===== src/rtl/fp16_add_pipe.sv =====
// Pipelined IEEE 754 binary16 adder: decode, align, add, normalize/round.
// Round to nearest even; operands presented at edge N produce Q at edge N+3.
module fp16_add_pipe (
  input  logic        CLK,
  input  logic        RST_N,
  input  logic        IN_VALID,
  input  logic [15:0] OP_A_HALF,
  input  logic [15:0] OP_B_HALF,
  output logic        OUT_VALID,
  output logic [15:0] Q
);

  // ---------------- decode ----------------
  logic [15:0] op_d   [2];
  logic [1:0]  nan_d, inf_d;
  logic [4:0]  exp_d  [2];
  logic [10:0] sig_d  [2];
  logic        spec1_d;
  logic [15:0] specv1_d;

  assign op_d[0] = OP_A_HALF;
  assign op_d[1] = OP_B_HALF;

  genvar gi;
  generate
    for (gi = 0; gi < 2; gi++) begin : g_dec
      assign nan_d[gi] = (&op_d[gi][14:10]) & (|op_d[gi][9:0]);
      assign inf_d[gi] = (&op_d[gi][14:10]) & ~(|op_d[gi][9:0]);
      assign exp_d[gi] = (op_d[gi][14:10] == 5'd0) ? 5'd1 : op_d[gi][14:10];
      assign sig_d[gi] = {|op_d[gi][14:10], op_d[gi][9:0]};
    end
  endgenerate

  // NaN and Inf results bypass the datapath and ride along to the output.
  always_comb begin
    spec1_d  = 1'b1;
    specv1_d = 16'h7E00;
    if (|nan_d)          specv1_d = 16'h7E00;
    else if (&inf_d)     specv1_d = (op_d[0][15] ^ op_d[1][15]) ? 16'h7E00 : op_d[0];
    else if (inf_d[0])   specv1_d = op_d[0];
    else if (inf_d[1])   specv1_d = op_d[1];
    else                 spec1_d  = 1'b0;
  end

  logic        v1_q, spec1_q;
  logic [15:0] specv1_q;
  logic [1:0]  sgn1_q;
  logic [4:0]  exp1_q [2];
  logic [10:0] sig1_q [2];

  always_ff @(posedge CLK) begin
    sgn1_q    <= {OP_B_HALF[15], OP_A_HALF[15]};
    exp1_q[0] <= exp_d[0];
    exp1_q[1] <= exp_d[1];
    sig1_q[0] <= sig_d[0];
    sig1_q[1] <= sig_d[1];
    spec1_q   <= spec1_d;
    specv1_q  <= specv1_d;
  end

  // ---------------- align ----------------
  logic        swap_d, xs2_d, ys2_d;
  logic [4:0]  ex2_d, ey2_d, dist_d;
  logic [10:0] xsig_d, ysig_d;
  logic [13:0] ym_d, ya_d, mask_d;

  always_comb begin
    swap_d = {exp1_q[1], sig1_q[1]} > {exp1_q[0], sig1_q[0]};
    ex2_d  = swap_d ? exp1_q[1] : exp1_q[0];
    ey2_d  = swap_d ? exp1_q[0] : exp1_q[1];
    xsig_d = swap_d ? sig1_q[1] : sig1_q[0];
    ysig_d = swap_d ? sig1_q[0] : sig1_q[1];
    xs2_d  = swap_d ? sgn1_q[1] : sgn1_q[0];
    ys2_d  = swap_d ? sgn1_q[0] : sgn1_q[1];
    dist_d = ex2_d - ey2_d;
    ym_d   = {ysig_d, 3'b000};
    mask_d = 14'd0;
    if (dist_d >= 5'd14) begin
      ya_d = {13'd0, |ysig_d};
    end else begin
      mask_d = (14'd1 << dist_d) - 14'd1;
      ya_d   = ym_d >> dist_d;
      ya_d[0] = ya_d[0] | (|(ym_d & mask_d));
    end
  end

  logic        v2_q, xs2_q, sub2_q, zneg2_q, spec2_q;
  logic [4:0]  exp2_q;
  logic [13:0] xm2_q, ym2_q;
  logic [15:0] specv2_q;

  always_ff @(posedge CLK) begin
    xs2_q    <= xs2_d;
    sub2_q   <= xs2_d ^ ys2_d;
    zneg2_q  <= &sgn1_q;
    exp2_q   <= ex2_d;
    xm2_q    <= {xsig_d, 3'b000};
    ym2_q    <= ya_d;
    spec2_q  <= spec1_q;
    specv2_q <= specv1_q;
  end

  // ---------------- add ----------------
  logic        v3_q, sign3_q, zneg3_q, spec3_q;
  logic [4:0]  exp3_q;
  logic [14:0] sum3_q;
  logic [15:0] specv3_q;

  always_ff @(posedge CLK) begin
    sum3_q   <= sub2_q ? ({1'b0, xm2_q} - {1'b0, ym2_q}) : ({1'b0, xm2_q} + {1'b0, ym2_q});
    sign3_q  <= xs2_q;
    zneg3_q  <= zneg2_q;
    exp3_q   <= exp2_q;
    spec3_q  <= spec2_q;
    specv3_q <= specv2_q;
  end

  // ---------------- normalize / round ----------------
  logic [13:0] m_c, m_n;
  logic [5:0]  e_c, e_m1, sh, e_n, e_r;
  logic [3:0]  lz;
  logic        ru;
  logic [11:0] mant12;
  logic [10:0] man11;
  logic [15:0] res_d;

  always_comb begin
    if (sum3_q[14]) begin
      m_c = {sum3_q[14:2], sum3_q[1] | sum3_q[0]};
      e_c = {1'b0, exp3_q} + 6'd1;
    end else begin
      m_c = sum3_q[13:0];
      e_c = {1'b0, exp3_q};
    end
    lz = 4'd14;
    for (int i = 0; i < 14; i++) begin
      if (m_c[i]) lz = 4'(13 - i);
    end
    // Left shift stops at exponent 1 so tiny results land as subnormals.
    e_m1 = e_c - 6'd1;
    sh   = ({2'b00, lz} < e_m1) ? {2'b00, lz} : e_m1;
    m_n  = m_c << sh;
    e_n  = e_c - sh;
    ru     = m_n[2] & (m_n[1] | m_n[0] | m_n[3]);
    mant12 = {1'b0, m_n[13:3]} + {11'd0, ru};
    if (mant12[11]) begin
      man11 = mant12[11:1];
      e_r   = e_n + 6'd1;
    end else begin
      man11 = mant12[10:0];
      e_r   = e_n;
    end
    if (spec3_q)               res_d = specv3_q;
    else if (sum3_q == 15'd0)  res_d = {zneg3_q, 15'd0};
    else if (e_r >= 6'd31)     res_d = {sign3_q, 5'h1F, 10'd0};
    else                       res_d = {sign3_q, (man11[10] ? e_r[4:0] : 5'd0), man11[9:0]};
  end

  always_ff @(posedge CLK) begin
    if (!RST_N) begin
      v1_q      <= 1'b0;
      v2_q      <= 1'b0;
      v3_q      <= 1'b0;
      OUT_VALID <= 1'b0;
      Q         <= 16'h0000;
    end else begin
      v1_q      <= IN_VALID;
      v2_q      <= v1_q;
      v3_q      <= v2_q;
      OUT_VALID <= v3_q;
      if (v3_q) Q <= res_d;
    end
  end

endmodule


===== config.mk =====
export PLATFORM = asap7
export DESIGN_NAME = fp16_add_pipe
export DESIGN_NICKNAME = d
export VERILOG_FILES = /design/src/rtl/fp16_add_pipe.sv
export SDC_FILE = /design/constraint.sdc
export NUM_CORES = 1
export LEC_CHECK = 0
export ABC_AREA = 1
export BUFFER_PORTS_ARGS = -buffer_cell BUFx2_ASAP7_75t_R
export CAP_MARGIN = 30
export CORE_UTILIZATION = 50
export CORNER = WC
export CTS_CLUSTER_DIAMETER = 50
export DETAILED_ROUTE_END_ITERATION = 16
export PLACE_DENSITY = 0.69
export REMOVE_ABC_BUFFERS = 1
export SETUP_SLACK_MARGIN = 50.0
export SLEW_MARGIN = 40
export SYNTH_ARGS = -nofsm -noshare
export SYNTH_HDL_FRONTEND = slang
export SYNTH_SLANG_ARGS = --single-unit

===== constraint.sdc =====
# times in ps, capacitances in fF
create_clock -name CLK -period 3230 [get_ports CLK]
set_input_delay 969 -clock CLK [delete_from_list [all_inputs] [get_ports CLK]]
set_output_delay 969 -clock CLK [all_outputs]
set_load 5 [all_outputs]

==> flow_summary_export.csv <==
group,metric,value,unit
critical_path,cp-start-kind,"flop",
die,io_pins,52,
timing,drv_slew,0,
grt,track_usage,7.94,%
finish,fill_cells,1299,
critical_path,worstReg2RegEnd,"Q[3]",
timing,max_freq,737,MHz
finish,antennaDiodeCount,0,
synth,synth_area_leader_cell,"DFFHQNx1",
routing,wl_per_cell,1.61,um
critical_path,crit_fanout,29,
routing,vias_per_cell,6.50,
clocking,clk_latency,124,ps
clocking,cts_post_setup_buffers_inserted,0,
power,switching_power,91.8,uW
clocking,cts.sinks,118,
finish,layout-drive-gt1-share,25.8,%
timing,fin_setup_tns,0,ps
power,power,206,uW
finish,syn_to_final_growth,9.32,%
synth,synth_cell_types,42,
timing,rsz0062_at_grt,"no",
routing,route.m4.wl,101,um
critical_path,r2r_start,"sum3_q[14]",
placed_design,io_buffer_count,51,
synth,synth_ff_type,"DFFHQNx1",
critical_path,crit_top_cell,"INVx1",
synth,post-synth-top-count-cell,"INVx1",
clocking,htree_levels,4,
timing,slew_headroom,42.5,%
synth,yosys_warnings,1,
critical_path,slowest_stage,"DFFHQNx3",
die,fp.dieH,17.8,um
min_path,holdPathEnd,"spec3_q",
routing,wl_m2,806,um
grt,grt_overflow_total,0,
critical_path,required,3325,ps
job,max_cap_viol_count,0,
synth,ys_ff_latch,118,
synth,synth-async-reset-ratio,0,%
timing,setup_viol_count_final,0,
routing,ant_nets,0,
die,core_area,247,um^2
finish,final_cell_area,137,um^2
synth,synth_area,125,um^2
placed_design,gp_congestion,0.564,
routing,wl_m3,1060,um
timing,post-route-period-util,42.0,%
clocking,cts_buffer_depth,2,
timing,fin_crit,1358,ps
clocking,cts_buffers,17,
placed_design,dpl-instance-area,131,um^2
outcome,outcome,"completed",
min_path,min_path_cells,1,
critical_path,critPathArrivalTime,1453,ps
routing,vias,8091,
routing,route.detailed.drc,0,
clocking,clk_pin_slew,22,ps
power,pwr-share-comb,57.1,%
min_path,worst_hold_path_type,"flop to flop",
grt,grt_pass1_vias,7717,
routing,drt_iter0_markers,122,
synth,syn_inst,1063,
placed_design,place_ws,1876,ps
grt,grt_max_degree,38,
synth,avgSynthCellArea,0.118,um^2
synth,synth-seq-area-share,27.4,%
power,p_leak,1520,nW
power,seq_power_share,22.3,%
synth,yosys-top-cells-area,"DFFHQNx1 27%, NOR2x1 8.7%, OAI21x1 7.2%",
min_path,min_from,"spec2_q",
clocking,cts_hold_buf,0,
timing,hold_violations,0,
placed_design,dp_hpwl,1690,um
critical_path,slowest_delay,185,ps
timing,worst_slew_pin_slew,184,ps
routing,firstDrtPassIters,3,
timing,setup_ws,1872,ps
routing,routed_wl,2010,um
power,p_per_area,1500,nW/um^2
timing,skew,10.6,ps
power,switching_share,44.5,%
power,ir_drop,0.000707,V
critical_path,crit_type,"flop to flop",
die,die_w,17.8,um
die,num_rows,58,
die,die_area,318,um^2
synth,synth_top_cell_area_share,27.4,%
critical_path,ff2ff_setup_slack,1872,ps
grt,grt_pass1_wl,3400,um
finish,layout.nets,1158,
power,power_frac_clock,20.5,%
critical_path,r2r_cells,31,
clocking,clock-root-buffer,"BUFx4",
clocking,post_cts_resized,0,
critical_path,critPathCaptureType,"flop",
power,intPower,113,uW
clocking,cts_tree,"built",
die,initial_utilization,50.8,%
synth,synth_commonest_cells,"175 x INVx1, 125 x NOR2x1, 118 x DFFHQNx1",
[layout by cell type, fill, tap and decap left out, types with 10 or more instances in the layout]
| master | synthesis | layout |
|---|---|---|
| OAI21x1 | 78 | 78 |
| OA21x2 | 27 | 27 |
| INVx1 | 175 | 175 |
| NOR2x2 | 10 | 10 |
| NOR2x1 | 125 | 125 |
| XOR2x2 | 30 | 30 |
| NAND3x1 | 18 | 18 |
| AO221x1 | 10 | 10 |
| BUFx10 | 0 | 16 |
| OA211x2 | 10 | 10 |
| DFFHQNx1 | 118 | 117 |
| NAND2x1 | 99 | 99 |
| BUFx3 | 3 | 12 |
| NAND2x2 | 18 | 18 |
| AOI21x1 | 70 | 70 |
| INVx2 | 10 | 10 |
| OR3x1 | 17 | 17 |
| AND3x1 | 13 | 13 |
| BUFx2 | 30 | 59 |
| AO21x1 | 79 | 79 |
| AND2x2 | 47 | 47 |
[area by class of cell]
class	count	area, um^2	share of cell area [%]
Clock buffer	23	4.94	3.60
Clock inverter	9	1.12	0.818
Inverter	187	8.40	6.12
Multi-Input combinational cell	719	79.1	57.7
Sequential cell	118	34.4	25.1
Tap cell	116	3.38	2.47
Timing Repair Buffer	73	5.79	4.22
[worst max path at each step]
stage,cells past startpoint,startpoint,slack (ps),end
after floorplan,25,sum3_q[14],1783,Q[14]
after global placement,27,sum3_q[14],1830,Q[12]
after detailed placement,29,sum3_q[14],1876,Q[3]
after CTS,29,sum3_q[14],1872,Q[3]
after global routing,29,sum3_q[14],1807,Q[1]
final,31,sum3_q[14],1872,Q[3]
[sequential cells by signal, summed over array words and instances (netlist names), 2 cells and up]
register / cells
specv2_q: 2
exp2_q: 5
specv1_q: 2
xm2_q: 11
sgn1_q: 2
sum3_q: 15
ym2_q: 14
specv3_q: 2
exp3_q: 5
Q: 16
exp1_q: 10
sig1_q: 22
[critical path, delay by kind of cell (launching register included)]
family,cells,cell delay (ps)
fa+ha+maj,3,141
flops,1,185
compound gates,6,170
simple gates,12,409
buf+inv,9,359
xor+xnor,1,54
[layer usage]
metal	vias up	share of wire, %	track usage [%]
M7	-	0	0
M5	0	2.0	1.69
M2	4328	40	17.3
M1	3497	-	-
M4	46	5.0	2.03
M3	220	53	17.3
M6	0	0	0
[stage by stage]
stage	std cells	hold WS, ps	util, %
2_1_floorplan	1024	62.6	-
3_3_place_gp	1197	62.7	52.4
3_5_place_dp	1213	63.0	53.1
4_1_cts	1245	57.9	55.6
5_1_grt	1245	59.9	55.6
6_report	1245	57.2	55.6
[power groups by stage]
stage                     logic, mW  registers, mW  clock network (mW)
after floorplan               0.105         0.0465                   0
final                         0.118         0.0461              0.0423
after global routing          0.124         0.0464              0.0442
after global placement        0.115         0.0471                   0
after detailed placement      0.118         0.0472                   0
after CTS                     0.118         0.0461              0.0429
[cell families (layout without fill, tap and decap cells)]
logic type      after synthesis  in the layout  synth area share (%)
compound gates              289            289                  25.4
xor+xnor                     39             39                  4.98
simple gates                377            377                  30.8
buf+inv                     226            292                  9.54
fa+ha+maj                    14             14                  1.87
flops                       118            118                  27.4
Power figures use the tool's default switching activity.
